This design was run with modified .lib files in place of the original ASAP7 PDK's. Gate delays, capacitances and power were changed (see the excerpt below), so these are not the results of the original ASAP7. The PDK's .lef, .gds and wire RC files are unchanged.

===== config.mk =====
export PLATFORM = asap7
export DESIGN_NAME = ex_stage_flat
export DESIGN_NICKNAME = d
export VERILOG_FILES = /design/src/rtl/ex_stage_if.sv /design/src/rtl/ex_stage.sv /design/src/flat_wrapper.sv
export SDC_FILE = /design/constraint.sdc
export NUM_CORES = 1
export LEC_CHECK = 0
export BC_NLDM_LIB_FILES = /design/modified/asap7sc7p5t_AO_RVT_FF_nldm_211120.lib /design/modified/asap7sc7p5t_INVBUF_RVT_FF_nldm_220122.lib /design/modified/asap7sc7p5t_OA_RVT_FF_nldm_211120.lib /design/modified/asap7sc7p5t_SIMPLE_RVT_FF_nldm_211120.lib /design/modified/asap7sc7p5t_SEQ_RVT_FF_nldm_220123.lib
export BUFFER_PORTS_ARGS = -buffer_cell BUFx2_ASAP7_75t_R
export CAP_MARGIN = 30
export CORE_MARGIN = 3
export CORE_UTILIZATION = 52
export CORNER = BC
export CTS_CLUSTER_SIZE = 10
export DETAILED_ROUTE_END_ITERATION = 10
export PLACE_DENSITY = 0.79
export SLEW_MARGIN = 20
export SYNTH_ARGS = -nofsm -noshare
export SYNTH_HDL_FRONTEND = slang
export SYNTH_SLANG_ARGS = --single-unit

===== constraint.sdc =====
# times in ps, capacitances in fF
create_clock -name clk -period 310 [get_ports clk]
set_clock_uncertainty 20 [all_clocks]
set_input_delay 46.5 -clock clk [delete_from_list [all_inputs] [get_ports clk]]
set_output_delay 46.5 -clock clk [all_outputs]
set_load 2 [all_outputs]

===== src/rtl/ex_stage_if.sv =====
// Bus bundles around the execute stage: ID->EX issue, EX<->ALU operands/results, EX->MEM entry.
// The master modport belongs to the side that drives the forward payload.

interface id_ex_if #(parameter int unsigned DATA_WIDTH = 32);
  logic                  id_valid;
  logic                  id_ready;
  logic [DATA_WIDTH-1:0] id_pc;
  logic [5:0]            id_opcode;
  logic [5:0]            id_funct;
  logic [4:0]            id_shamt;
  logic [15:0]           id_imm;
  logic [DATA_WIDTH-1:0] id_rs_val;
  logic [DATA_WIDTH-1:0] id_rt_val;
  logic [4:0]            id_dest;
  logic                  flush;

  modport master (
    output id_valid, id_pc, id_opcode, id_funct, id_shamt, id_imm,
           id_rs_val, id_rt_val, id_dest, flush,
    input  id_ready
  );
  modport slave (
    input  id_valid, id_pc, id_opcode, id_funct, id_shamt, id_imm,
           id_rs_val, id_rt_val, id_dest, flush,
    output id_ready
  );
endinterface

interface alu_if #(parameter int unsigned DATA_WIDTH = 32);
  logic [DATA_WIDTH-1:0] alu_a;
  logic [DATA_WIDTH-1:0] alu_b;
  logic [2:0]            alu_op;
  logic [DATA_WIDTH-1:0] alu_result;
  logic                  alu_zero;
  logic                  alu_ovf;

  modport master (output alu_a, alu_b, alu_op, input alu_result, alu_zero, alu_ovf);
  modport slave  (input alu_a, alu_b, alu_op, output alu_result, alu_zero, alu_ovf);
endinterface

interface ex_mem_if #(parameter int unsigned DATA_WIDTH = 32);
  logic                  ex_valid;
  logic                  mem_ready;
  logic [DATA_WIDTH-1:0] ex_result;
  logic [DATA_WIDTH-1:0] ex_store;
  logic [4:0]            ex_dest;
  logic                  ex_wen;
  logic                  ex_load;
  logic                  ex_storeen;
  logic                  ex_br_taken;
  logic [DATA_WIDTH-1:0] ex_br_target;
  logic [1:0]            ex_exc;

  modport master (
    output ex_valid, ex_result, ex_store, ex_dest, ex_wen, ex_load, ex_storeen,
           ex_br_taken, ex_br_target, ex_exc,
    input  mem_ready
  );
  modport slave (
    input  ex_valid, ex_result, ex_store, ex_dest, ex_wen, ex_load, ex_storeen,
           ex_br_taken, ex_br_target, ex_exc,
    output mem_ready
  );
endinterface


===== src/rtl/ex_stage.sv =====
// MIPS execute stage: decodes the instruction, drives the external ALU and
// holds one EX/MEM entry behind a valid/ready handshake.

module ex_stage #(
  parameter int unsigned DATA_WIDTH = 32,  // only 32 is supported
  parameter bit          OVF_TRAP   = 1'b1
) (
  input  logic      clk,
  input  logic      resetn,
  id_ex_if.slave    id_bus,
  alu_if.master     alu_bus,
  ex_mem_if.master  mem_bus
);

  localparam int unsigned DW  = DATA_WIDTH;
  localparam int unsigned OPW = 3;

  localparam logic [OPW-1:0] OP_AND  = 3'b000;
  localparam logic [OPW-1:0] OP_OR   = 3'b001;
  localparam logic [OPW-1:0] OP_ADD  = 3'b010;
  localparam logic [OPW-1:0] OP_XOR  = 3'b011;
  localparam logic [OPW-1:0] OP_SRA  = 3'b100;
  localparam logic [OPW-1:0] OP_SLTU = 3'b101;
  localparam logic [OPW-1:0] OP_SUB  = 3'b110;
  localparam logic [OPW-1:0] OP_SLT  = 3'b111;

  localparam logic [5:0] OPC_RTYPE = 6'h00;
  localparam logic [5:0] OPC_BEQ   = 6'h04;
  localparam logic [5:0] OPC_BNE   = 6'h05;
  localparam logic [5:0] OPC_ADDI  = 6'h08;
  localparam logic [5:0] OPC_ADDIU = 6'h09;
  localparam logic [5:0] OPC_SLTI  = 6'h0A;
  localparam logic [5:0] OPC_SLTIU = 6'h0B;
  localparam logic [5:0] OPC_ANDI  = 6'h0C;
  localparam logic [5:0] OPC_ORI   = 6'h0D;
  localparam logic [5:0] OPC_XORI  = 6'h0E;
  localparam logic [5:0] OPC_LUI   = 6'h0F;
  localparam logic [5:0] OPC_LW    = 6'h23;
  localparam logic [5:0] OPC_SW    = 6'h2B;

  localparam logic [5:0] F_SRA  = 6'h03;
  localparam logic [5:0] F_SRAV = 6'h07;
  localparam logic [5:0] F_ADD  = 6'h20;
  localparam logic [5:0] F_ADDU = 6'h21;
  localparam logic [5:0] F_SUB  = 6'h22;
  localparam logic [5:0] F_SUBU = 6'h23;
  localparam logic [5:0] F_AND  = 6'h24;
  localparam logic [5:0] F_OR   = 6'h25;
  localparam logic [5:0] F_XOR  = 6'h26;
  localparam logic [5:0] F_SLT  = 6'h2A;
  localparam logic [5:0] F_SLTU = 6'h2B;

  logic [DW-1:0]  sext_c, zext_c, a_c, b_c, target_c;
  logic [OPW-1:0] op_c;
  logic           wen_c, load_c, storeen_c, br_c, bne_c, trap_c, illegal_c;
  logic           ovf_trap_c, taken_c, id_ready_c, capture_c;
  logic [1:0]     exc_c;

  logic          valid_q, valid_d;
  logic [DW-1:0] result_q, result_d, store_q, store_d, target_q, target_d;
  logic [4:0]    dest_q, dest_d;
  logic          wen_q, wen_d, load_q, load_d, storeen_q, storeen_d, taken_q, taken_d;
  logic [1:0]    exc_q, exc_d;

  assign sext_c = {{(DW-16){id_bus.id_imm[15]}}, id_bus.id_imm};
  assign zext_c = {{(DW-16){1'b0}}, id_bus.id_imm};

  // Instruction decode: operand selection, ALU opcode and writeback controls.
  always_comb begin
    a_c       = id_bus.id_rs_val;
    b_c       = id_bus.id_rt_val;
    op_c      = OP_AND;
    wen_c     = 1'b0;
    load_c    = 1'b0;
    storeen_c = 1'b0;
    br_c      = 1'b0;
    bne_c     = 1'b0;
    trap_c    = 1'b0;
    illegal_c = 1'b0;
    case (id_bus.id_opcode)
      OPC_RTYPE: begin
        wen_c = 1'b1;
        case (id_bus.id_funct)
          F_ADD:  begin op_c = OP_ADD; trap_c = 1'b1; end
          F_ADDU: op_c = OP_ADD;
          F_SUB:  begin op_c = OP_SUB; trap_c = 1'b1; end
          F_SUBU: op_c = OP_SUB;
          F_AND:  op_c = OP_AND;
          F_OR:   op_c = OP_OR;
          F_XOR:  op_c = OP_XOR;
          F_SLT:  op_c = OP_SLT;
          F_SLTU: op_c = OP_SLTU;
          F_SRA: begin
            a_c  = id_bus.id_rt_val;
            b_c  = DW'(id_bus.id_shamt);
            op_c = OP_SRA;
          end
          F_SRAV: begin
            a_c  = id_bus.id_rt_val;
            b_c  = DW'(id_bus.id_rs_val[4:0]);
            op_c = OP_SRA;
          end
          default: illegal_c = 1'b1;
        endcase
      end
      OPC_ADDI:  begin b_c = sext_c; op_c = OP_ADD;  wen_c = 1'b1; trap_c = 1'b1; end
      OPC_ADDIU: begin b_c = sext_c; op_c = OP_ADD;  wen_c = 1'b1; end
      OPC_LW:    begin b_c = sext_c; op_c = OP_ADD;  wen_c = 1'b1; load_c = 1'b1; end
      OPC_SW:    begin b_c = sext_c; op_c = OP_ADD;  storeen_c = 1'b1; end
      OPC_SLTI:  begin b_c = sext_c; op_c = OP_SLT;  wen_c = 1'b1; end
      OPC_SLTIU: begin b_c = sext_c; op_c = OP_SLTU; wen_c = 1'b1; end
      OPC_ANDI:  begin b_c = zext_c; op_c = OP_AND;  wen_c = 1'b1; end
      OPC_ORI:   begin b_c = zext_c; op_c = OP_OR;   wen_c = 1'b1; end
      OPC_XORI:  begin b_c = zext_c; op_c = OP_XOR;  wen_c = 1'b1; end
      OPC_LUI: begin
        a_c   = '0;
        b_c   = {id_bus.id_imm, {(DW-16){1'b0}}};
        op_c  = OP_OR;
        wen_c = 1'b1;
      end
      OPC_BEQ: begin op_c = OP_SUB; br_c = 1'b1; end
      OPC_BNE: begin op_c = OP_SUB; br_c = 1'b1; bne_c = 1'b1; end
      default: illegal_c = 1'b1;
    endcase
    // Illegal encodings present a quiet AND of zeros to the ALU.
    if (illegal_c) begin
      a_c       = '0;
      b_c       = '0;
      op_c      = OP_AND;
      wen_c     = 1'b0;
      trap_c    = 1'b0;
    end
  end

  assign alu_bus.alu_a  = a_c;
  assign alu_bus.alu_b  = b_c;
  assign alu_bus.alu_op = op_c;

  assign ovf_trap_c = OVF_TRAP & trap_c & alu_bus.alu_ovf;
  assign taken_c    = br_c & (bne_c ? ~alu_bus.alu_zero : alu_bus.alu_zero);
  assign exc_c      = illegal_c ? 2'b10 : (ovf_trap_c ? 2'b01 : 2'b00);
  assign target_c   = id_bus.id_pc + DW'(4) + (sext_c << 2);

  assign id_ready_c = ~valid_q | mem_bus.mem_ready;
  assign capture_c  = id_bus.id_valid & id_ready_c & ~id_bus.flush;
  assign id_bus.id_ready = id_ready_c;

  // Entry next-state: flush wins, then capture (which also covers consume-and-refill), then drain.
  always_comb begin
    valid_d   = valid_q;
    result_d  = result_q;
    store_d   = store_q;
    target_d  = target_q;
    dest_d    = dest_q;
    wen_d     = wen_q;
    load_d    = load_q;
    storeen_d = storeen_q;
    taken_d   = taken_q;
    exc_d     = exc_q;
    if (id_bus.flush || (!capture_c && mem_bus.mem_ready)) begin
      valid_d   = 1'b0;
      wen_d     = 1'b0;
      load_d    = 1'b0;
      storeen_d = 1'b0;
      taken_d   = 1'b0;
      exc_d     = 2'b00;
    end else if (capture_c) begin
      valid_d   = 1'b1;
      result_d  = alu_bus.alu_result;
      store_d   = id_bus.id_rt_val;
      target_d  = target_c;
      dest_d    = id_bus.id_dest;
      wen_d     = wen_c & ~ovf_trap_c;
      load_d    = load_c;
      storeen_d = storeen_c;
      taken_d   = taken_c;
      exc_d     = exc_c;
    end
  end

  always_ff @(posedge clk or negedge resetn) begin
    if (!resetn) begin
      valid_q   <= 1'b0;
      result_q  <= '0;
      store_q   <= '0;
      target_q  <= '0;
      dest_q    <= '0;
      wen_q     <= 1'b0;
      load_q    <= 1'b0;
      storeen_q <= 1'b0;
      taken_q   <= 1'b0;
      exc_q     <= 2'b00;
    end else begin
      valid_q   <= valid_d;
      result_q  <= result_d;
      store_q   <= store_d;
      target_q  <= target_d;
      dest_q    <= dest_d;
      wen_q     <= wen_d;
      load_q    <= load_d;
      storeen_q <= storeen_d;
      taken_q   <= taken_d;
      exc_q     <= exc_d;
    end
  end

  assign mem_bus.ex_valid     = valid_q;
  assign mem_bus.ex_result    = result_q;
  assign mem_bus.ex_store     = store_q;
  assign mem_bus.ex_br_target = target_q;
  assign mem_bus.ex_dest      = dest_q;
  assign mem_bus.ex_wen       = wen_q;
  assign mem_bus.ex_load      = load_q;
  assign mem_bus.ex_storeen   = storeen_q;
  assign mem_bus.ex_br_taken  = taken_q;
  assign mem_bus.ex_exc       = exc_q;

endmodule

===== src/flat_wrapper.sv =====
// flat-port wrapper written by rule: the top's interface ports become plain ports
module ex_stage_flat 
#(
  parameter int unsigned DATA_WIDTH = 32,                         
  parameter bit          OVF_TRAP   = 1'b1
)
  (clk, resetn, id_bus_id_valid, id_bus_id_pc, id_bus_id_opcode, id_bus_id_funct, id_bus_id_shamt, id_bus_id_imm, id_bus_id_rs_val, id_bus_id_rt_val, id_bus_id_dest, id_bus_flush, id_bus_id_ready, alu_bus_alu_a, alu_bus_alu_b, alu_bus_alu_op, alu_bus_alu_result, alu_bus_alu_zero, alu_bus_alu_ovf, mem_bus_ex_valid, mem_bus_ex_result, mem_bus_ex_store, mem_bus_ex_dest, mem_bus_ex_wen, mem_bus_ex_load, mem_bus_ex_storeen, mem_bus_ex_br_taken, mem_bus_ex_br_target, mem_bus_ex_exc, mem_bus_mem_ready);
  id_ex_if #(.DATA_WIDTH(DATA_WIDTH)) id_bus_i ();
  alu_if #(.DATA_WIDTH(DATA_WIDTH)) alu_bus_i ();
  ex_mem_if #(.DATA_WIDTH(DATA_WIDTH)) mem_bus_i ();
  input  logic clk;
  input  logic resetn;
  input wire logic [$bits(id_bus_i.id_valid)-1:0] id_bus_id_valid;
  input wire logic [$bits(id_bus_i.id_pc)-1:0] id_bus_id_pc;
  input wire logic [$bits(id_bus_i.id_opcode)-1:0] id_bus_id_opcode;
  input wire logic [$bits(id_bus_i.id_funct)-1:0] id_bus_id_funct;
  input wire logic [$bits(id_bus_i.id_shamt)-1:0] id_bus_id_shamt;
  input wire logic [$bits(id_bus_i.id_imm)-1:0] id_bus_id_imm;
  input wire logic [$bits(id_bus_i.id_rs_val)-1:0] id_bus_id_rs_val;
  input wire logic [$bits(id_bus_i.id_rt_val)-1:0] id_bus_id_rt_val;
  input wire logic [$bits(id_bus_i.id_dest)-1:0] id_bus_id_dest;
  input wire logic [$bits(id_bus_i.flush)-1:0] id_bus_flush;
  output wire logic [$bits(id_bus_i.id_ready)-1:0] id_bus_id_ready;
  output wire logic [$bits(alu_bus_i.alu_a)-1:0] alu_bus_alu_a;
  output wire logic [$bits(alu_bus_i.alu_b)-1:0] alu_bus_alu_b;
  output wire logic [$bits(alu_bus_i.alu_op)-1:0] alu_bus_alu_op;
  input wire logic [$bits(alu_bus_i.alu_result)-1:0] alu_bus_alu_result;
  input wire logic [$bits(alu_bus_i.alu_zero)-1:0] alu_bus_alu_zero;
  input wire logic [$bits(alu_bus_i.alu_ovf)-1:0] alu_bus_alu_ovf;
  output wire logic [$bits(mem_bus_i.ex_valid)-1:0] mem_bus_ex_valid;
  output wire logic [$bits(mem_bus_i.ex_result)-1:0] mem_bus_ex_result;
  output wire logic [$bits(mem_bus_i.ex_store)-1:0] mem_bus_ex_store;
  output wire logic [$bits(mem_bus_i.ex_dest)-1:0] mem_bus_ex_dest;
  output wire logic [$bits(mem_bus_i.ex_wen)-1:0] mem_bus_ex_wen;
  output wire logic [$bits(mem_bus_i.ex_load)-1:0] mem_bus_ex_load;
  output wire logic [$bits(mem_bus_i.ex_storeen)-1:0] mem_bus_ex_storeen;
  output wire logic [$bits(mem_bus_i.ex_br_taken)-1:0] mem_bus_ex_br_taken;
  output wire logic [$bits(mem_bus_i.ex_br_target)-1:0] mem_bus_ex_br_target;
  output wire logic [$bits(mem_bus_i.ex_exc)-1:0] mem_bus_ex_exc;
  input wire logic [$bits(mem_bus_i.mem_ready)-1:0] mem_bus_mem_ready;
  assign id_bus_i.id_valid = id_bus_id_valid;
  assign id_bus_i.id_pc = id_bus_id_pc;
  assign id_bus_i.id_opcode = id_bus_id_opcode;
  assign id_bus_i.id_funct = id_bus_id_funct;
  assign id_bus_i.id_shamt = id_bus_id_shamt;
  assign id_bus_i.id_imm = id_bus_id_imm;
  assign id_bus_i.id_rs_val = id_bus_id_rs_val;
  assign id_bus_i.id_rt_val = id_bus_id_rt_val;
  assign id_bus_i.id_dest = id_bus_id_dest;
  assign id_bus_i.flush = id_bus_flush;
  assign id_bus_id_ready = id_bus_i.id_ready;
  assign alu_bus_alu_a = alu_bus_i.alu_a;
  assign alu_bus_alu_b = alu_bus_i.alu_b;
  assign alu_bus_alu_op = alu_bus_i.alu_op;
  assign alu_bus_i.alu_result = alu_bus_alu_result;
  assign alu_bus_i.alu_zero = alu_bus_alu_zero;
  assign alu_bus_i.alu_ovf = alu_bus_alu_ovf;
  assign mem_bus_ex_valid = mem_bus_i.ex_valid;
  assign mem_bus_ex_result = mem_bus_i.ex_result;
  assign mem_bus_ex_store = mem_bus_i.ex_store;
  assign mem_bus_ex_dest = mem_bus_i.ex_dest;
  assign mem_bus_ex_wen = mem_bus_i.ex_wen;
  assign mem_bus_ex_load = mem_bus_i.ex_load;
  assign mem_bus_ex_storeen = mem_bus_i.ex_storeen;
  assign mem_bus_ex_br_taken = mem_bus_i.ex_br_taken;
  assign mem_bus_ex_br_target = mem_bus_i.ex_br_target;
  assign mem_bus_ex_exc = mem_bus_i.ex_exc;
  assign mem_bus_i.mem_ready = mem_bus_mem_ready;
  ex_stage #(.DATA_WIDTH(DATA_WIDTH), .OVF_TRAP(OVF_TRAP)) u_core (.clk(clk), .resetn(resetn), .id_bus(id_bus_i), .alu_bus(alu_bus_i), .mem_bus(mem_bus_i));
endmodule

===== asap7_excerpts/config.mk =====
# Some lines of asap7/config.mk
# The design's config.mk overrides what is set with ?=.
export DONT_USE_CELLS          = *x1p*_ASAP7* *xp*_ASAP7*
export DONT_USE_CELLS          += SDF* ICG*
export PLACE_DENSITY ?= 0.60
export MIN_ROUTING_LAYER       ?= M2
export MIN_CLK_ROUTING_LAYER   ?= M4
export MAX_ROUTING_LAYER       ?= M7

===== asap7_excerpts/tech.lef =====
# Some lines of asap7/lef/asap7_tech_1x_201209.lef
LAYER M1
  TYPE ROUTING ;
  DIRECTION VERTICAL ;
  PITCH 0.036 ;
  WIDTH 0.018 ;
END M1
LAYER M2
  TYPE ROUTING ;
  DIRECTION HORIZONTAL ;
  WIDTH 0.018 ;
  PITCH 0.045 0.036 ;
END M2
LAYER M3
  TYPE ROUTING ;
  DIRECTION VERTICAL ;
  PITCH 0.036 ;
  WIDTH 0.018 ;
END M3
LAYER M4
  TYPE ROUTING ;
  DIRECTION HORIZONTAL ;
  PITCH 0.048 ;
  WIDTH 0.024 ;
END M4
LAYER M5
  TYPE ROUTING ;
  DIRECTION VERTICAL ;
  PITCH 0.048 ;
  WIDTH 0.024 ;
END M5
LAYER M6
  TYPE ROUTING ;
  DIRECTION HORIZONTAL ;
  PITCH 0.064 ;
  WIDTH 0.032 ;
END M6
LAYER M7
  TYPE ROUTING ;
  DIRECTION VERTICAL ;
  PITCH 0.064 ;
  WIDTH 0.032 ;
  TYPE ROUTING ;
  DIRECTION VERTICAL ;
END M7
# Some lines of asap7/lef/asap7sc7p5t_28_R_1x_220121a.lef
SITE asap7sc7p5t
  CLASS CORE ;
  SIZE 0.054 BY 0.270 ;
END asap7sc7p5t

===== asap7_excerpts/setRC.tcl =====
# Some lines of asap7/setRC.tcl
# Resistance in kohm and capacitance in fF, per um of wire. Final timing uses extracted values instead.
set_layer_rc -layer M2 -resistance 4.62311E-02 -capacitance 1.84542E-01
set_layer_rc -layer M3 -resistance 3.63251E-02 -capacitance 1.53955E-01
set_layer_rc -layer M4 -resistance 2.03083E-02 -capacitance 1.89434E-01
set_layer_rc -layer M5 -resistance 1.93005E-02 -capacitance 1.71593E-01
set_layer_rc -layer M6 -resistance 1.18619E-02 -capacitance 1.76146E-01
set_layer_rc -layer M7 -resistance 1.25311E-02 -capacitance 1.47030E-01
set_wire_rc -signal -resistance 3.23151E-02 -capacitance 1.73323E-01
set_wire_rc -clock -resistance 5.13971E-02 -capacitance 1.44549E-01

===== asap7_excerpts/modified/cells.lib =====
/* modified .lib: these are not the original PDK's values */
/* Excerpt of the modified library that the flow read. It holds, for a selection of cell families,
   the type with the most instances after synthesis of run 1. It also covers part of the worst setup
   path after layout of run 1. Some of that path's arcs have their delay table, with only the index
   points near the path's slews and loads. Where several tables fit an arc's edges, the slowest sets
   its delay; tables that set no delay on this path are left out. The other tables are samples, cut
   to their first index points. Units and nominal conditions, the same in each file, are given once.
   Everything else is left out. */
/* /design/modified/asap7sc7p5t_AO_RVT_FF_nldm_211120.lib (modified) */
library (asap7sc7p5t_AO_RVT_FF_nldm_211120) {
  delay_model : table_lookup;
  capacitive_load_unit (1,ff);
  leakage_power_unit : "1pW";
  time_unit : "1ps";
  voltage_unit : "1V";
  nom_voltage : 0.77;
  lu_table_template (delay_template_7x7_x1) {
    variable_1 : input_net_transition;
    variable_2 : total_output_net_capacitance;
  }
  power_lut_template (power_template_7x7_x1) {
    variable_1 : input_transition_time;
    variable_2 : total_output_net_capacitance;
  }
  cell (AO21x1_ASAP7_75t_R) {
    area : 0.08748;
    leakage_power () {
      value : 104.979;
    }
    pin (Y) {
      direction : output;
      function : "(A1 * A2) + (B)";
      max_capacitance : 46.08;
      timing () {
        related_pin : "A1";
        timing_sense : positive_unate;
        timing_type : combinational;
        cell_fall (delay_template_7x7_x1) {
          index_1 ("5, 10");
          index_2 ("0.72, 1.44, 2.88");
          values ( \
            "14.2571, 16.4411, 20.2241", \
            "15.7496, 17.9323, 21.7202" \
          );
        }
      }
      internal_power () {
        related_pin : "B";
        when : "(!A1 * !A2)";
        rise_power (power_template_7x7_x1) {
          index_1 ("5, 10");
          index_2 ("0.72, 1.44");
          values ( \
            "0.0834572, 0.0873834", \
            "0.0794499, 0.0826807" \
          );
        }
      }
    }
    pin (A1) {
      direction : input;
      capacitance : 0.657208;
    }
    pin (A2) {
      direction : input;
      capacitance : 0.672223;
    }
    pin (B) {
      direction : input;
      capacitance : 0.672531;
    }
  }
  cell (AO222x2_ASAP7_75t_R) {
    area : 0.17496;
    pin (Y) {
      direction : output;
      function : "(A1 * A2) + (B1 * B2) + (C1 * C2)";
      max_capacitance : 92.16;
      timing () {
        related_pin : "A2";
        timing_sense : positive_unate;
        timing_type : combinational;
        when : "(A1 * B1 * !B2 * C1 * !C2)";
        cell_fall (delay_template_7x7_x1) {
          index_1 ("20, 40");
          index_2 ("1.44, 2.88, 5.76");
          values ( \
            "34.1767, 37.3149, 42.3133", \
            "37.5202, 40.6737, 45.655" \
          );
        }
      }
    }
    pin (A1) {
      direction : input;
      capacitance : 0.64873;
    }
    pin (A2) {
      direction : input;
      capacitance : 0.612548;
    }
    pin (B1) {
      direction : input;
      capacitance : 0.644663;
    }
    pin (B2) {
      direction : input;
      capacitance : 0.595467;
    }
    pin (C1) {
      direction : input;
      capacitance : 0.691505;
    }
    pin (C2) {
      direction : input;
      capacitance : 0.645914;
    }
  }
}
/* /design/modified/asap7sc7p5t_INVBUF_RVT_FF_nldm_220122.lib (modified) */
library (asap7sc7p5t_INVBUF_RVT_FF_nldm_211120) {
  lu_table_template (delay_template_7x7_x1) {
    variable_1 : input_net_transition;
    variable_2 : total_output_net_capacitance;
  }
  cell (BUFx2_ASAP7_75t_R) {
    area : 0.0729;
    leakage_power () {
      value : 131.338;
    }
    pin (Y) {
      direction : output;
      function : "A";
      max_capacitance : 92.16;
    }
    pin (A) {
      direction : input;
      capacitance : 0.623205;
    }
  }
  cell (BUFx3_ASAP7_75t_R) {
    area : 0.08748;
    pin (Y) {
      direction : output;
      function : "A";
      max_capacitance : 92.16;
      timing () {
        related_pin : "A";
        timing_sense : positive_unate;
        timing_type : combinational;
        cell_fall (delay_template_7x7_x1) {
          index_1 ("10, 20");
          index_2 ("2.88, 5.76, 11.52");
          values ( \
            "16.3248, 19.197, 24.2846", \
            "19.5902, 22.4678, 27.5689" \
          );
        }
      }
    }
    pin (A) {
      direction : input;
      capacitance : 0.748994;
    }
  }
  cell (INVx1_ASAP7_75t_R) {
    area : 0.04374;
    leakage_power () {
      value : 45.3365;
    }
    pin (Y) {
      direction : output;
      function : "!A";
      max_capacitance : 46.08;
      timing () {
        related_pin : "A";
        timing_sense : negative_unate;
        timing_type : combinational;
        cell_rise (delay_template_7x7_x1) {
          index_1 ("5, 10, 20");
          index_2 ("0.72, 1.44, 2.88");
          values ( \
            "4.06697, 5.61338, 8.64149", \
            "5.22433, 6.9302, 9.94468", \
            "6.86221, 9.12813, 12.6987" \
          );
        }
      }
    }
    pin (A) {
      direction : input;
      capacitance : 0.656367;
    }
  }
}
/* /design/modified/asap7sc7p5t_OA_RVT_FF_nldm_211120.lib (modified) */
library (asap7sc7p5t_OA_RVT_FF_nldm_211120) {
  lu_table_template (delay_template_7x7_x1) {
    variable_1 : input_net_transition;
    variable_2 : total_output_net_capacitance;
  }
  cell (OA21x2_ASAP7_75t_R) {
    area : 0.10206;
    leakage_power () {
      value : 168.118;
    }
    pin (Y) {
      direction : output;
      function : "(A1 * B) + (A2 * B)";
      max_capacitance : 92.16;
      timing () {
        related_pin : "A1";
        timing_sense : positive_unate;
        timing_type : combinational;
        cell_rise (delay_template_7x7_x1) {
          index_1 ("5, 10, 20");
          index_2 ("1.44, 2.88, 5.76");
          values ( \
            "10.0993, 11.7333, 14.5323", \
            "11.0429, 12.6774, 15.4742", \
            "12.8522, 14.4698, 17.2609" \
          );
        }
      }
    }
    pin (A1) {
      direction : input;
      capacitance : 0.599806;
    }
    pin (A2) {
      direction : input;
      capacitance : 0.629035;
    }
    pin (B) {
      direction : input;
      capacitance : 0.617231;
    }
  }
}
/* /design/modified/asap7sc7p5t_SIMPLE_RVT_FF_nldm_211120.lib (modified) */
library (asap7sc7p5t_SIMPLE_RVT_FF_nldm_250407) {
  lu_table_template (delay_template_7x7) {
    variable_1 : input_net_transition;
    variable_2 : total_output_net_capacitance;
  }
  power_lut_template (power_template_7x7) {
    variable_1 : input_transition_time;
    variable_2 : total_output_net_capacitance;
  }
  cell (AND2x2_ASAP7_75t_R) {
    area : 0.08748;
    cell_leakage_power : 121.548;
    leakage_power () {
      value : 121.548;
    }
    pin (Y) {
      direction : output;
      function : "(A * B)";
      max_capacitance : 92.16;
      timing () {
        related_pin : "B";
        timing_sense : positive_unate;
        timing_type : combinational;
        cell_fall (delay_template_7x7) {
          index_1 ("5, 10, 20");
          index_2 ("1.44, 2.88");
          values ( \
            "8.35764, 9.70356", \
            "9.3429, 10.6889", \
            "11.2618, 12.5986" \
          );
        }
      }
      internal_power () {
        related_pin : "B";
        rise_power (power_template_7x7) {
          index_1 ("5, 10, 20");
          index_2 ("1.44, 2.88, 5.76");
          values ( \
            "0.594798, 0.614661, 0.633779", \
            "0.585804, 0.603166, 0.624218", \
            "0.574486, 0.585224, 0.607774" \
          );
        }
      }
    }
    pin (A) {
      direction : input;
      capacitance : 0.639046;
    }
    pin (B) {
      direction : input;
      capacitance : 0.652022;
    }
  }
  cell (MAJx2_ASAP7_75t_R) {
    area : 0.13122;
    cell_leakage_power : 168.126;
    leakage_power () {
      value : 168.126;
    }
    pin (Y) {
      direction : output;
      function : "(A * B) + (A * C) + (B * C)";
      max_capacitance : 92.16;
      timing () {
        related_pin : "A";
        timing_sense : positive_unate;
        timing_type : combinational;
        cell_rise (delay_template_7x7) {
          index_1 ("5, 10");
          index_2 ("1.44, 2.88, 5.76");
          values ( \
            "12.5593, 14.5024, 17.8265", \
            "13.6509, 15.591, 18.907" \
          );
        }
      }
    }
    pin (A) {
      direction : input;
      capacitance : 0.712896;
    }
    pin (B) {
      direction : input;
      capacitance : 1.35076;
    }
    pin (C) {
      direction : input;
      capacitance : 1.16322;
    }
  }
  cell (NAND2x1_ASAP7_75t_R) {
    area : 0.08748;
    cell_leakage_power : 100.771;
    leakage_power () {
      value : 100.771;
    }
    pin (Y) {
      direction : output;
      function : "(!A) + (!B)";
      max_capacitance : 46.08;
      timing () {
        related_pin : "A";
        timing_sense : negative_unate;
        timing_type : combinational;
        cell_rise (delay_template_7x7) {
          index_1 ("5, 10, 20");
          index_2 ("0.72, 1.44");
          values ( \
            "8.37534, 10.5378", \
            "10.1455, 12.3209", \
            "13.2778, 15.8662" \
          );
        }
      }
    }
    pin (A) {
      direction : input;
      capacitance : 0.852394;
    }
    pin (B) {
      direction : input;
      capacitance : 0.853634;
    }
  }
  cell (NOR2x1_ASAP7_75t_R) {
    area : 0.08748;
    cell_leakage_power : 50.4602;
    leakage_power () {
      value : 50.4602;
    }
    pin (Y) {
      direction : output;
      function : "(!A * !B)";
      max_capacitance : 46.08;
      timing () {
        related_pin : "A";
        timing_sense : negative_unate;
        timing_type : combinational;
        cell_rise (delay_template_7x7) {
          index_1 ("5, 10, 20");
          index_2 ("0.72, 1.44");
          values ( \
            "4.32459, 5.52863", \
            "5.10138, 6.34385", \
            "6.10214, 7.5835" \
          );
        }
      }
    }
    pin (A) {
      direction : input;
      capacitance : 1.03497;
    }
    pin (B) {
      direction : input;
      capacitance : 1.04898;
    }
  }
  cell (OR4x1_ASAP7_75t_R) {
    area : 0.10206;
    cell_leakage_power : 129.068;
    leakage_power () {
      value : 129.068;
    }
    pin (Y) {
      direction : output;
      function : "(A) + (B) + (C) + (D)";
      max_capacitance : 46.08;
    }
    pin (A) {
      direction : input;
      capacitance : 0.518975;
    }
    pin (B) {
      direction : input;
      capacitance : 0.48478;
    }
    pin (C) {
      direction : input;
      capacitance : 0.483744;
    }
    pin (D) {
      direction : input;
      capacitance : 0.49805;
    }
  }
  cell (OR5x1_ASAP7_75t_R) {
    area : 0.11664;
    pin (Y) {
      direction : output;
      function : "(A) + (B) + (C) + (D) + (E)";
      max_capacitance : 46.08;
      timing () {
        related_pin : "E";
        timing_sense : positive_unate;
        timing_type : combinational;
        cell_fall (delay_template_7x7) {
          index_1 ("20, 40");
          index_2 ("1.44, 2.88");
          values ( \
            "34.7499, 39.5959", \
            "36.9989, 41.8498" \
          );
        }
      }
    }
    pin (A) {
      direction : input;
      capacitance : 0.448199;
    }
    pin (B) {
      direction : input;
      capacitance : 0.412758;
    }
    pin (C) {
      direction : input;
      capacitance : 0.411174;
    }
    pin (D) {
      direction : input;
      capacitance : 0.411495;
    }
    pin (E) {
      direction : input;
      capacitance : 0.443703;
    }
  }
  cell (TIEHIx1_ASAP7_75t_R) {
    area : 0.04374;
    cell_leakage_power : 1.04646;
    leakage_power () {
      value : 1.04646;
    }
    pin (H) {
      direction : output;
      function : "1";
    }
  }
  cell (XOR2x2_ASAP7_75t_R) {
    area : 0.16038;
    cell_leakage_power : 312.286;
    leakage_power () {
      value : 312.286;
    }
    pin (Y) {
      direction : output;
      function : "(A * !B) + (!A * B)";
      max_capacitance : 92.16;
      timing () {
        related_pin : "A";
        timing_sense : non_unate;
        timing_type : combinational;
        cell_rise (delay_template_7x7) {
          index_1 ("5, 10, 20");
          index_2 ("1.44, 2.88");
          values ( \
            "22.2974, 24.7928", \
            "23.7137, 26.2132", \
            "26.177, 28.6785" \
          );
        }
      }
    }
    pin (A) {
      direction : input;
      capacitance : 1.20495;
    }
    pin (B) {
      direction : input;
      capacitance : 1.30891;
    }
  }
}
/* /design/modified/asap7sc7p5t_SEQ_RVT_FF_nldm_220123.lib (modified) */
library (asap7sc7p5t_SEQ_RVT_FF_nldm_220123) {
  lu_table_template (delay_template_7x7) {
    variable_1 : input_net_transition;
    variable_2 : total_output_net_capacitance;
  }
  power_lut_template (passive_power_template_7x1) {
    variable_1 : input_transition_time;
  }
  cell (DFFASRHQNx1_ASAP7_75t_R) {
    area : 0.37908;
    leakage_power () {
      value : 415.663;
    }
    pin (QN) {
      direction : output;
      function : "IQN";
      max_capacitance : 46.08;
      timing () {
        related_pin : "CLK";
        timing_sense : non_unate;
        timing_type : rising_edge;
        cell_rise (delay_template_7x7) {
          index_1 ("5, 10, 20");
          index_2 ("0.72, 1.44, 2.88");
          values ( \
            "22.1663, 24.2855, 27.7832", \
            "23.0754, 25.2006, 28.7", \
            "24.7001, 26.8255, 30.3247" \
          );
        }
      }
    }
    pin (CLK) {
      direction : input;
      capacitance : 0.4629;
      internal_power () {
        when : "(!D * !RESETN * !SETN * !QN)";
        rise_power (passive_power_template_7x1) {
          index_1 ("5, 10, 20");
          values ( \
            "0.371295, 0.365923, 0.360719" \
          );
        }
      }
    }
    pin (D) {
      direction : input;
      capacitance : 0.573555;
    }
    pin (RESETN) {
      direction : input;
      capacitance : 0.738676;
    }
    pin (SETN) {
      direction : input;
      capacitance : 1.0713;
    }
    ff (IQN,IQNN) {
      clear : "!SETN";
      clocked_on : "CLK";
      next_state : "!D";
      preset : "!RESETN";
    }
  }
}

The following results are with the modified .lib, not the original.
## The excerpt's cells in the synthesized netlist of run 1

Instances and area:

| cell type | count | total area (µm²) |
|---|---|---|
| AND2x2 | 204 | 17.846 |
| INVx1 | 149 | 6.517 |
| AO21x1 | 124 | 10.848 |
| DFFASRHQNx1 | 108 | 40.941 |
| BUFx2 | 62 | 4.520 |
| XOR2x2 | 31 | 4.972 |
| OA21x2 | 30 | 3.062 |
| NAND2x1 | 23 | 2.012 |
| NOR2x1 | 20 | 1.750 |
| MAJx2 | 10 | 1.312 |
| OR4x1 | 10 | 1.021 |
| AO222x2 | 6 | 1.050 |
| OR5x1 | 3 | 0.350 |
| TIEHIx1 | 1 | 0.044 |
| other types (25) | 215 | 28.227 |
| all cells | 996 | 124.469 |

## Worst setup path after layout of run 1, arc by arc

With extracted wires. A load is pins plus wire; the timer also models wire resistance, so a delay can differ from the table's value at that load.

- Kind: input to output
- Arrival at the input port: 46.5 ps

Arc by arc:

| cell type | timing arc | edge in and out | input wire delay (ps) | input slew (ps) | load (fF) | arc delay (ps) |
|---|---|---|---|---|---|---|
| BUFx2 | A -> Y | fall -> fall | 0.1 | 0.2 | 6.14 | 19.2 |
| OR5x1 | E -> Y | fall -> fall | 0.3 | 20.1 | 2.68 | 38.8 |
| OR2x2 | B -> Y | fall -> fall | 0.2 | 20.8 | 2.08 | 20.6 |
| AO21x1 | A1 -> Y | fall -> fall | 0.2 | 9.6 | 2.25 | 19.7 |
| BUFx3 | A -> Y | fall -> fall | 0.4 | 15.0 | 10.65 | 23.1 |
| AO222x2 | A2 -> Y | fall -> fall | 4.0 | 27.4 | 0.93 | 34.3 |
| AND2x2 | B -> Y | fall -> fall | 0.1 | 10.5 | 0.66 | 8.7 |
| BUFx2 | A -> Y | fall -> fall | 0.0 | 4.3 | 3.17 | 16.5 |

- Arrival time: 233.3 ps
- Data required time: 243.5 ps
- Slack: 10.2 ps

The following results are with the modified .lib, not the original.
==> results.sh, run 1 <==
export IMPL_outcome="finished, final reports clean"
export IMPL_setup_ws_ps=10.2
export IMPL_leakagePower_nw=146
export IMPL_relSlewSlack_pct=41.9
export IMPL_synthArstFlopShare_pct=100
export IMPL_synth_xor_area_share_pct=9.00
export IMPL_hp_class="in -> async"
export IMPL_post_route_min_period_ps=300
export IMPL_setup_viol=0
export IMPL_finish_instance_area_um2=165
export IMPL_yosys_area_top_type="DFFASRHQNx1"
export IMPL_diodes=0
export IMPL_fmax_mhz=3340
export IMPL_cts_hold_buf=78
export IMPL_ir_worst_vdd_mv=3.58
export IMPL_hold_viol_final=0
export IMPL_slew_violations=0
export IMPL_grt_pass1_wl_mm=6.34
export IMPL_path_cells="BUFx2, OR5x1, OR2x2, AO21x1, BUFx3, AO222x2, AND2x2, BUFx2"
export IMPL_synth_area_um2=124
export IMPL_cts_tree="built"
export IMPL_die_w_um=21.5
export IMPL_rsz0062_at_grt="no"
export IMPL_cts_setup_buffers=0
export IMPL_end_kind="output port"
export IMPL_yosysSeqAreaShare_pct=32.9
export IMPL_syn_inst=996
export IMPL_yosys_warnings=1
export IMPL_cp_slowest_cell="OR5x1"
export IMPL_yosys_area_share_adder_pct=1.38
export IMPL_dieHeight_um=21.5
export IMPL_io_pins=349
export IMPL_power_total_mw=1.70
export IMPL_yosys_top_cells_area="DFFASRHQNx1, AND2x2, AO21x1"
export IMPL_crit_top_cell="BUFx2"
export IMPL_setup_tns_ps=0
export IMPL_synth_top_area_share_pct=32.9
export IMPL_coreArea_um2=234
export IMPL_cts_htree_levels=3
export IMPL_crit_fanout=15
export IMPL_die_area_um2=461
export IMPL_grt_pass1_vias=10804
export IMPL_synth_compound_area_share_pct=25.1
export IMPL_synth_area_per_cell_um2=0.125
export IMPL_critPathLaunchType="input pin"
export IMPL_dp_hpwl_mm=3.54
export IMPL_worstSetupPathType="in -> out"
export IMPL_cts_resized=0
export IMPL_drc=0
export IMPL_post_route_period_util_pct=96.7
export IMPL_ant_nets=0
export IMPL_reg2reg_depth=6
export IMPL_rrSetupSlack_ps=85
export IMPL_port_buffers=348
export IMPL_gr_total_overflow=0
export IMPL_fillCellCount=1222
export IMPL_synthSimpleGateAreaFrac_pct=22.7
export IMPL_grt_total_usage_pct=11.1
export IMPL_fin_util_pct=70.5
export IMPL_ys_types=39
export IMPL_post_dp_cell_area_um2=156
export IMPL_syn_to_final_growth_pct=32.3
export IMPL_max_cap_violations=0
export IMPL_wl_per_cell_um=2.71
export IMPL_std_cell_rows=56
export IMPL_p_per_area_nw_per_um2=10300
export IMPL_placement_setup_worst_slack_ps=1.32
export IMPL_fin_cells=1622
export IMPL_arrival_ps=233
export IMPL_routed_via_density=7.20
export IMPL_placedCellCount=1528
export IMPL_start_util_pct=53.3
export IMPL_required_ps=244
export IMPL_critPathBufInv=3
export IMPL_cp_num_cells=8
export IMPL_synth_comb_area_leader="compound AO/OA/AOI/OAI gates"
export IMPL_drive_gt1_share_pct=53.2
export IMPL_cts_root_buf="BUFx4"
export IMPL_place_congestion=0.598
export IMPL_cpPeakStageDelay_ps=39
export IMPL_tightest_slew_ps=186
export IMPL_firstDrtPassIters=4
export IMPL_cts_buffers=9
export IMPL_nNetsFinal=1680
export IMPL_clock_latency_ps=54
export IMPL_clkSlewWorstSetupHoldPaths_ps=25
export IMPL_fin_hold_ws_ps=1.90
export IMPL_drt_initial_drc_count=388
export IMPL_grt_start_max_net_pins=109
export IMPL_critPathTopFamily="simple AND/OR/NAND/NOR gates"
export IMPL_clock_sinks=108
export IMPL_clk_path_buf_depth=2
export IMPL_num_vias=11672
export IMPL_wirelength_mm=4.39
export IMPL_synthFlopType="DFFASRHQNx1"
export IMPL_synth_seq_cells=108
## sequential cells by signal, summed over array words and instances, names as in the netlist
name,count
u_core.mem_bus.ex_br_target,32
u_core.mem_bus.ex_result,32
u_core.mem_bus.ex_store,32
u_core.mem_bus.ex_dest,5
u_core.mem_bus.ex_exc,2
u_core.mem_bus.ex_br_taken,1
u_core.mem_bus.ex_load,1
u_core.mem_bus.ex_storeen,1
u_core.mem_bus.ex_valid,1
u_core.mem_bus.ex_wen,1
## path summary, 6_finish.rpt
kind / from / endpoint
max: id_bus_id_opcode[0] / alu_bus_alu_b[3]
min: resetn / u_core.mem_bus.ex_br_target[28]
max reg2reg: u_core.mem_bus.ex_valid / u_core.mem_bus.ex_br_target[11]
min reg2reg: u_core.mem_bus.ex_br_taken / u_core.mem_bus.ex_br_taken
max in group asynchronous: resetn / u_core.mem_bus.ex_br_target[3]
min in group clk: u_core.mem_bus.ex_br_taken / u_core.mem_bus.ex_br_taken
## cell usage after synthesis (all sizes together) (2+ instances only)
| cell type | count |
|---|---|
| AND2 | 204 |
| AND3 | 26 |
| AND4 | 11 |
| AND5 | 3 |
| AO21 | 125 |
| AO211 | 2 |
| AO22 | 13 |
| AO221 | 25 |
| AO222 | 6 |
| AO31 | 3 |
| AO32 | 47 |
| AOI21 | 4 |
| AOI211 | 4 |
| AOI221 | 3 |
| BUF | 62 |
| DFFASRHQN | 108 |
| FA | 2 |
| INV | 149 |
| MAJ | 10 |
| NAND2 | 23 |
| NOR2 | 20 |
| NOR3 | 4 |
| OA21 | 30 |
| OA211 | 8 |
| OA22 | 2 |
| OAI21 | 7 |
| OR2 | 4 |
| OR3 | 6 |
| OR4 | 10 |
| OR5 | 3 |
| XNOR2 | 35 |
| XOR2 | 34 |
## power breakdown
| group | leakage (nW) | switching (mW) | internal [mW] |
|---|---|---|---|
| clock network | 3.36 | 0.190 | 0.141 |
| registers | 27.0 | 0.0325 | 0.599 |
| logic | 116 | 0.405 | 0.334 |
| total | 146 | 0.628 | 1.07 |
## cells in the final DEF, fill, tap and decap left out, types with 22 or more instances in the layout
master and count:
BUFx2 427, AND2x2 204, INVx1 149, AO21x1 124, DFFASRHQNx1 108, TIEHIx1 108
AO32x1 47, XOR2x2 31, OA21x2 30, XNOR2x2 29, AND3x1 26, NAND2x1 23
AO221x1 22
## final cells by class
cell class,count,area [µm²],area share [%]
inverters,149,6.52,3.96
multi-input cells,676,72.4,44.0
tie cells,108,4.72,2.87
clock inverters,2,0.671,0.407
repair buffers,453,33.8,20.5
flip-flops and latches,108,40.9,24.9
clock buffers,14,2.27,1.38
well taps,112,3.27,1.98
## kinds of logic (layout without fill, tap and decap cells)
| group | after synthesis | count (layout) |
|---|---|---|
| AO/OA/AOI/OAI | 281 | 281 |
| adder cells (fa/ha/maj) | 12 | 12 |
| buffers and inverters | 211 | 618 |
| XOR/XNOR | 69 | 69 |
| AND/OR/NAND/NOR | 314 | 314 |
| other | 1 | 108 |
| flip-flops | 108 | 108 |
## worst reg2reg max path, stage by stage, from the launching register on
cell,delay [ps]
DFFASRHQNx1,27
OR2x2,20
NAND2x1,16
OR2x2,49
BUFx6f,42
AND2x2,30
AO21x1,10
## routing by layer
layer	GRT usage (%)	routed length, µm	vias to the layer above
M1	-	-	4262
M2	19.3	1170	6073
M3	20.4	1880	1068
M4	9.57	927	265
M5	5.98	411	4
M6	0	0	0
M7	0	0	-
Power figures use the tool's default switching activity.
==> inputs of run 2 (changes only) <==
BUFFER_PORTS_ARGS = -buffer_cell BUFx3_ASAP7_75t_R   (was -buffer_cell BUFx2_ASAP7_75t_R)
The following results are with the modified .lib, not the original.
==> run 2 against run 1 <==
Compared with the run above:
- sequential share of layout area fell by 0.77 points
- design area rose by 3.2%
- wire length increased by 0.52%
- critical path depth grew 1
- via count shrank 0.99%
- non-clock buffer count up 7
- register-to-register slack lost 3 ps
- sequential power about the same
- die area unchanged
- hold slack better by 1.3 ps
- count of clock-buffer cells in the layout decreased by 3
- critical endpoint is now alu_bus_alu_b[9]
==> results.sh, run 2 (synthesized netlist as in run 1, its figures left out) <==
export IMPL_clock_latency_ps=54
export IMPL_post_route_period_util_pct=98.5
export IMPL_die_area_um2=461
export IMPL_start_util_pct=53.3
export IMPL_crit_top_cell="BUFx3"
export IMPL_critPathLaunchType="input pin"
export IMPL_endpoint="alu_bus_alu_b[9]"
export IMPL_tightest_slew_ps=122
export IMPL_cp_slowest_cell="OR5x1"
export IMPL_cts_resized=0
export IMPL_clk_path_buf_depth=2
export IMPL_worstSetupPathType="in -> out"
export IMPL_dieHeight_um=21.5
export IMPL_io_pins=349
export IMPL_use_m2_pct=19.8
export IMPL_slew_violations=0
export IMPL_setup_ws_ps=4.80
export IMPL_cts_root_buf="BUFx4"
export IMPL_required_ps=244
export IMPL_relSlewSlack_pct=62.0
export IMPL_fin_util_pct=72.8
export IMPL_drt_initial_drc_count=321
export IMPL_syn_to_final_growth_pct=36.5
export IMPL_grt_start_max_net_pins=57
export IMPL_nNetsFinal=1687
export IMPL_arrival_ps=239
export IMPL_cts_htree_levels=3
export IMPL_hold_viol_final=0
export IMPL_max_cap_violations=0
export IMPL_place_congestion=0.585
export IMPL_hp_class="reg -> reg"
export IMPL_ant_nets=0
export IMPL_drive_gt1_share_pct=53.5
export IMPL_leakagePower_nw=159
export IMPL_diodes=0
export IMPL_crit_start="id_bus_id_opcode[4]"
export IMPL_num_vias=11557
export IMPL_end_kind="output port"
export IMPL_firstDrtPassIters=4
export IMPL_power_total_mw=1.71
export IMPL_crit_fanout=36
export IMPL_r2r_start="u_core.mem_bus.ex_valid"
export IMPL_grt_total_usage_pct=11.1
export IMPL_gr_total_overflow=0
export IMPL_post_route_min_period_ps=305
export IMPL_coreArea_um2=234
export IMPL_grt_pass1_vias=10557
export IMPL_port_buffers=348
export IMPL_rsz0062_at_grt="no"
export IMPL_dp_hpwl_mm=3.61
export IMPL_outcome="finished, final reports clean"
export IMPL_busiest_layer="M3"
export IMPL_m4_usage_pct=9.73
export IMPL_grt_pass1_wl_mm=6.33
export IMPL_fmax_mhz=3280
export IMPL_hp_start="u_core.mem_bus.ex_br_taken"
export IMPL_rrSetupSlack_ps=82
export IMPL_cpPeakStageDelay_ps=34
export IMPL_reg2reg_depth=6
export IMPL_setup_tns_ps=0
export IMPL_setup_viol=0
export IMPL_fin_hold_ws_ps=3.23
export IMPL_use_m3_pct=20.1
export IMPL_path_cells="BUFx2, BUFx3, OR5x1, OR2x2, NOR2x1, AOI221x1, BUFx6f, AND2x2, BUFx3"
export IMPL_die_w_um=21.5
export IMPL_std_cell_rows=56
export IMPL_ir_worst_vdd_mv=3.81
export IMPL_clkSlewWorstSetupHoldPaths_ps=25
export IMPL_rr_endpoint="u_core.mem_bus.ex_br_target[8]"
export IMPL_final_common_cell="BUFx3"
export IMPL_clock_sinks=108
export IMPL_p_per_area_nw_per_um2=10100
export IMPL_cts_buffers=9
export IMPL_routed_via_density=7.09
export IMPL_drc=0
export IMPL_layout_common_cells="BUFx3, AND2x2, INVx1"
export IMPL_cts_setup_buffers=0
export IMPL_fillCellCount=1256
export IMPL_placement_setup_worst_slack_ps=2.63
export IMPL_wl_per_cell_um=2.71
export IMPL_wirelength_mm=4.42
export IMPL_cts_tree="built"
==> run 2: worst min path at each step <==
stage                                            endpoint  slack [ps]  cells past startpoint
after floorplan                u_core.mem_bus.ex_br_taken           2                      1
after global placement         u_core.mem_bus.ex_br_taken           2                      1
after detailed placement            u_core.mem_bus.ex_wen           2                      1
after CTS                 u_core.mem_bus.ex_br_target[20]        0.04                      2
after global routing          u_core.mem_bus.ex_result[0]         0.2                      4
final                          u_core.mem_bus.ex_br_taken           3                      1
==> run 2: critical path, delay by kind of cell <==
kind	cells	cell delay [ps]
buffers and inverters	4	70
AO/OA/AOI/OAI	1	22
AND/OR/NAND/NOR	4	79
==> run 2: layout make-up <==
cell class / instances / area, µm² / area share (%)
Clock buffer: 11 / 1.39 / 0.815
Tie cell: 108 / 4.72 / 2.78
Timing Repair Buffer: 460 / 39.7 / 23.4
Tap cell: 112 / 3.27 / 1.92
Sequential cell: 108 / 40.9 / 24.1
Clock inverter: 5 / 0.977 / 0.575
Inverter: 149 / 6.52 / 3.83
Multi-Input combinational cell: 676 / 72.4 / 42.6
==> run 2: per-layer routing <==
layer  wire (µm)  part of all wire [%]  vias to the layer above
M1             -                     -                     4276
M2          1210                    27                     6015
M3          1900                    43                     1033
M4           924                    21                      227
M5           388                   8.8                        6
M6             0                     0                        0
M7             0                     0                        -
==> run 2: timing repair <==
item / CTS / global route
setup endpoints to repair: 0 / 0
endpoints found under the hold margin: 112 / 3
hold buffers: 84 / 2
==> run 2: where the power goes <==
group          switching, mW  internal, mW
clock                  0.194        0.0974
combinational          0.412         0.376
sequential            0.0315         0.598
total                  0.638          1.07
==> run 2: through the flow <==
| step | instances | instance area [µm²] |
|---|---|---|
| floorplan | 1103 | 129 |
| global placement | 1527 | 161 |
| detailed placement | 1527 | 161 |
| CTS | 1627 | 170 |
| global route | 1629 | 170 |
| finish | 1629 | 170 |
==> inputs of run 3 (changes only) <==
CORE_UTILIZATION = 45   (was 52)
HOLD_SLACK_MARGIN = 8.0   (was not set)
PLACE_DENSITY = 0.72   (was 0.79)
clock period = 250 ps   (was 310 ps; I/O delays follow)
The following results are with the modified .lib, not the original.
==> run 3 against run 2 <==
Compared with the run above:
- the run now ends with negative setup slack unresolved
- die area rose by 11%
- design area increased by 11%
- via count grew 9.6%
- largest cell class unchanged
==> results.sh, run 3 (synthesized netlist as in run 1, its figures left out) <==
export IMPL_outcome="finished with violations"
export IMPL_std_cell_rows=60
export IMPL_grt_pass1_wl_mm=6.97
export IMPL_leakagePower_nw=183
export IMPL_grt_pass1_vias=11642
export IMPL_dieHeight_um=22.6
export IMPL_setup_viol=57
export IMPL_nNetsFinal=1882
export IMPL_slew_violations=0
export IMPL_crit_fanout=6
export IMPL_place_congestion=0.589
export IMPL_hold_viol_final=0
export IMPL_coreArea_um2=269
export IMPL_use_m2_pct=20.2
export IMPL_firstDrtPassIters=4
export IMPL_layout_common_cells="BUFx3, BUFx2, AND2x2"
export IMPL_fillCellCount=1391
export IMPL_setup_ws_ps=-6.69
export IMPL_m4_usage_pct=9.34
export IMPL_placement_setup_worst_slack_ps=-47.4
export IMPL_die_area_um2=512
export IMPL_busiest_layer="M3"
export IMPL_cts_tree="built"
export IMPL_diodes=0
export IMPL_use_m3_pct=21.3
export IMPL_arrival_ps=199
export IMPL_final_common_cell="BUFx3"
export IMPL_cts_buffers=9
export IMPL_end_kind="output port"
export IMPL_drt_initial_drc_count=326
export IMPL_port_buffers=348
export IMPL_drc=0
export IMPL_grt_total_usage_pct=11.1
export IMPL_ir_worst_vdd_mv=6.05
export IMPL_p_per_area_nw_per_um2=11600
export IMPL_io_pins=349
export IMPL_dp_hpwl_mm=3.89
export IMPL_cts_root_buf="BUFx4"
export IMPL_routed_via_density=6.91
export IMPL_syn_to_final_growth_pct=51.2
export IMPL_cts_htree_levels=3
export IMPL_relSlewSlack_pct=74.5
export IMPL_clk_path_buf_depth=2
export IMPL_required_ps=193
export IMPL_hp_class="in -> reg"
export IMPL_start_util_pct=46.3
export IMPL_fmax_mhz=3900
export IMPL_worstSetupPathType="in -> out"
export IMPL_clock_sinks=108
export IMPL_clock_latency_ps=57
export IMPL_violations="negative setup slack"
export IMPL_gr_total_overflow=0
export IMPL_max_cap_violations=0
export IMPL_die_w_um=22.6
export IMPL_num_vias=12662
export IMPL_finish_instance_area_um2=188
export IMPL_critPathLaunchType="input pin"
export IMPL_wirelength_mm=4.99
export IMPL_wl_per_cell_um=2.72
export IMPL_grt_start_max_net_pins=41
export IMPL_post_route_min_period_ps=257
export IMPL_post_route_period_util_pct=103
export IMPL_ant_nets=0
export IMPL_clkSlewWorstSetupHoldPaths_ps=25
export IMPL_post_dp_cell_area_um2=166
export IMPL_rsz0062_at_grt="yes"
export IMPL_tightest_slew_ps=81.7
export IMPL_drive_gt1_share_pct=58.9
run 3: changes by cell type in the layout (fill, tap and decap cells not counted), sizes merged:
cell,before,now
BUF,471,666
run 3: layout make-up:
cell class	count	area, µm²	area share [%]
Multi-Input combinational cell	676	72.5	38.5
Clock buffer	11	1.24	0.659
Tie cell	108	4.72	2.51
Sequential cell	108	40.9	21.8
Tap cell	120	3.50	1.86
Inverter	149	6.52	3.46
Timing Repair Buffer	655	57.8	30.7
Clock inverter	5	0.933	0.496
run 3: critical path: stages:
cell	delay [ps]
BUFx12f	11
OR5x1	33
OR2x2	19
AO21x2	25
BUFx6f	19
AO222x2	31
AND2x2	10
BUFx6f	12
run 3: power breakdown:
group	internal (mW)	leakage (nW)	total [mW]	switching, mW
Clock	0.106	2.10	0.346	0.240
Sequential	0.742	27.0	0.781	0.0393
Combinational	0.521	153	1.06	0.543
Total	1.37	183	2.19	0.821
run 3: path summary, 6_finish.rpt:
kind	startpoint	cells past startpoint	to	slack, ps
max	id_bus_id_opcode[2]	8	alu_bus_alu_b[2]	-7
min	alu_bus_alu_result[2]	5	u_core.mem_bus.ex_result[2]	10
max reg2reg	u_core.mem_bus.ex_valid	6	u_core.mem_bus.ex_br_target[30]	45
min reg2reg	u_core.mem_bus.ex_br_target[29]	1	u_core.mem_bus.ex_br_target[29]	11
max in group asynchronous	resetn	5	u_core.mem_bus.ex_br_target[30]	135
min in group asynchronous	resetn	4	u_core.mem_bus.ex_result[27]	18
run 3: per-layer routing:
layer / wire length, µm / vias up
M1: - / 4667
M2: 1390 / 6655
M3: 2260 / 1131
M4: 1030 / 207
M5: 303 / 2
M6: 0 / 0
M7: 0 / -
run 3: repair_timing:
| item | CTS | global route |
|---|---|---|
| endpoints found under the hold margin | 128 | 4 |
| pin swaps | 9 | 19 |
| endpoints found under the setup margin | 64 | 65 |
| hold buffers | 214 | 4 |
| gates resized for setup | 23 | 66 |
| cloned | 3 | 5 |
| setup buffers | 2 | 2 |
run 3: stage by stage:
step	setup TNS, ps	power, mW	cells	hold slack (ps)	utilization [%]
after floorplan	-193	1.41	1103	1.57	-
after global placement	-909	1.78	1587	2.45	61.9
after detailed placement	-997	1.79	1587	2.29	61.9
after CTS	-124	2.19	1822	8.12	69.0
after global routing	-457	2.27	1832	8.41	70.1
final	-207	2.19	1832	10.3	70.1
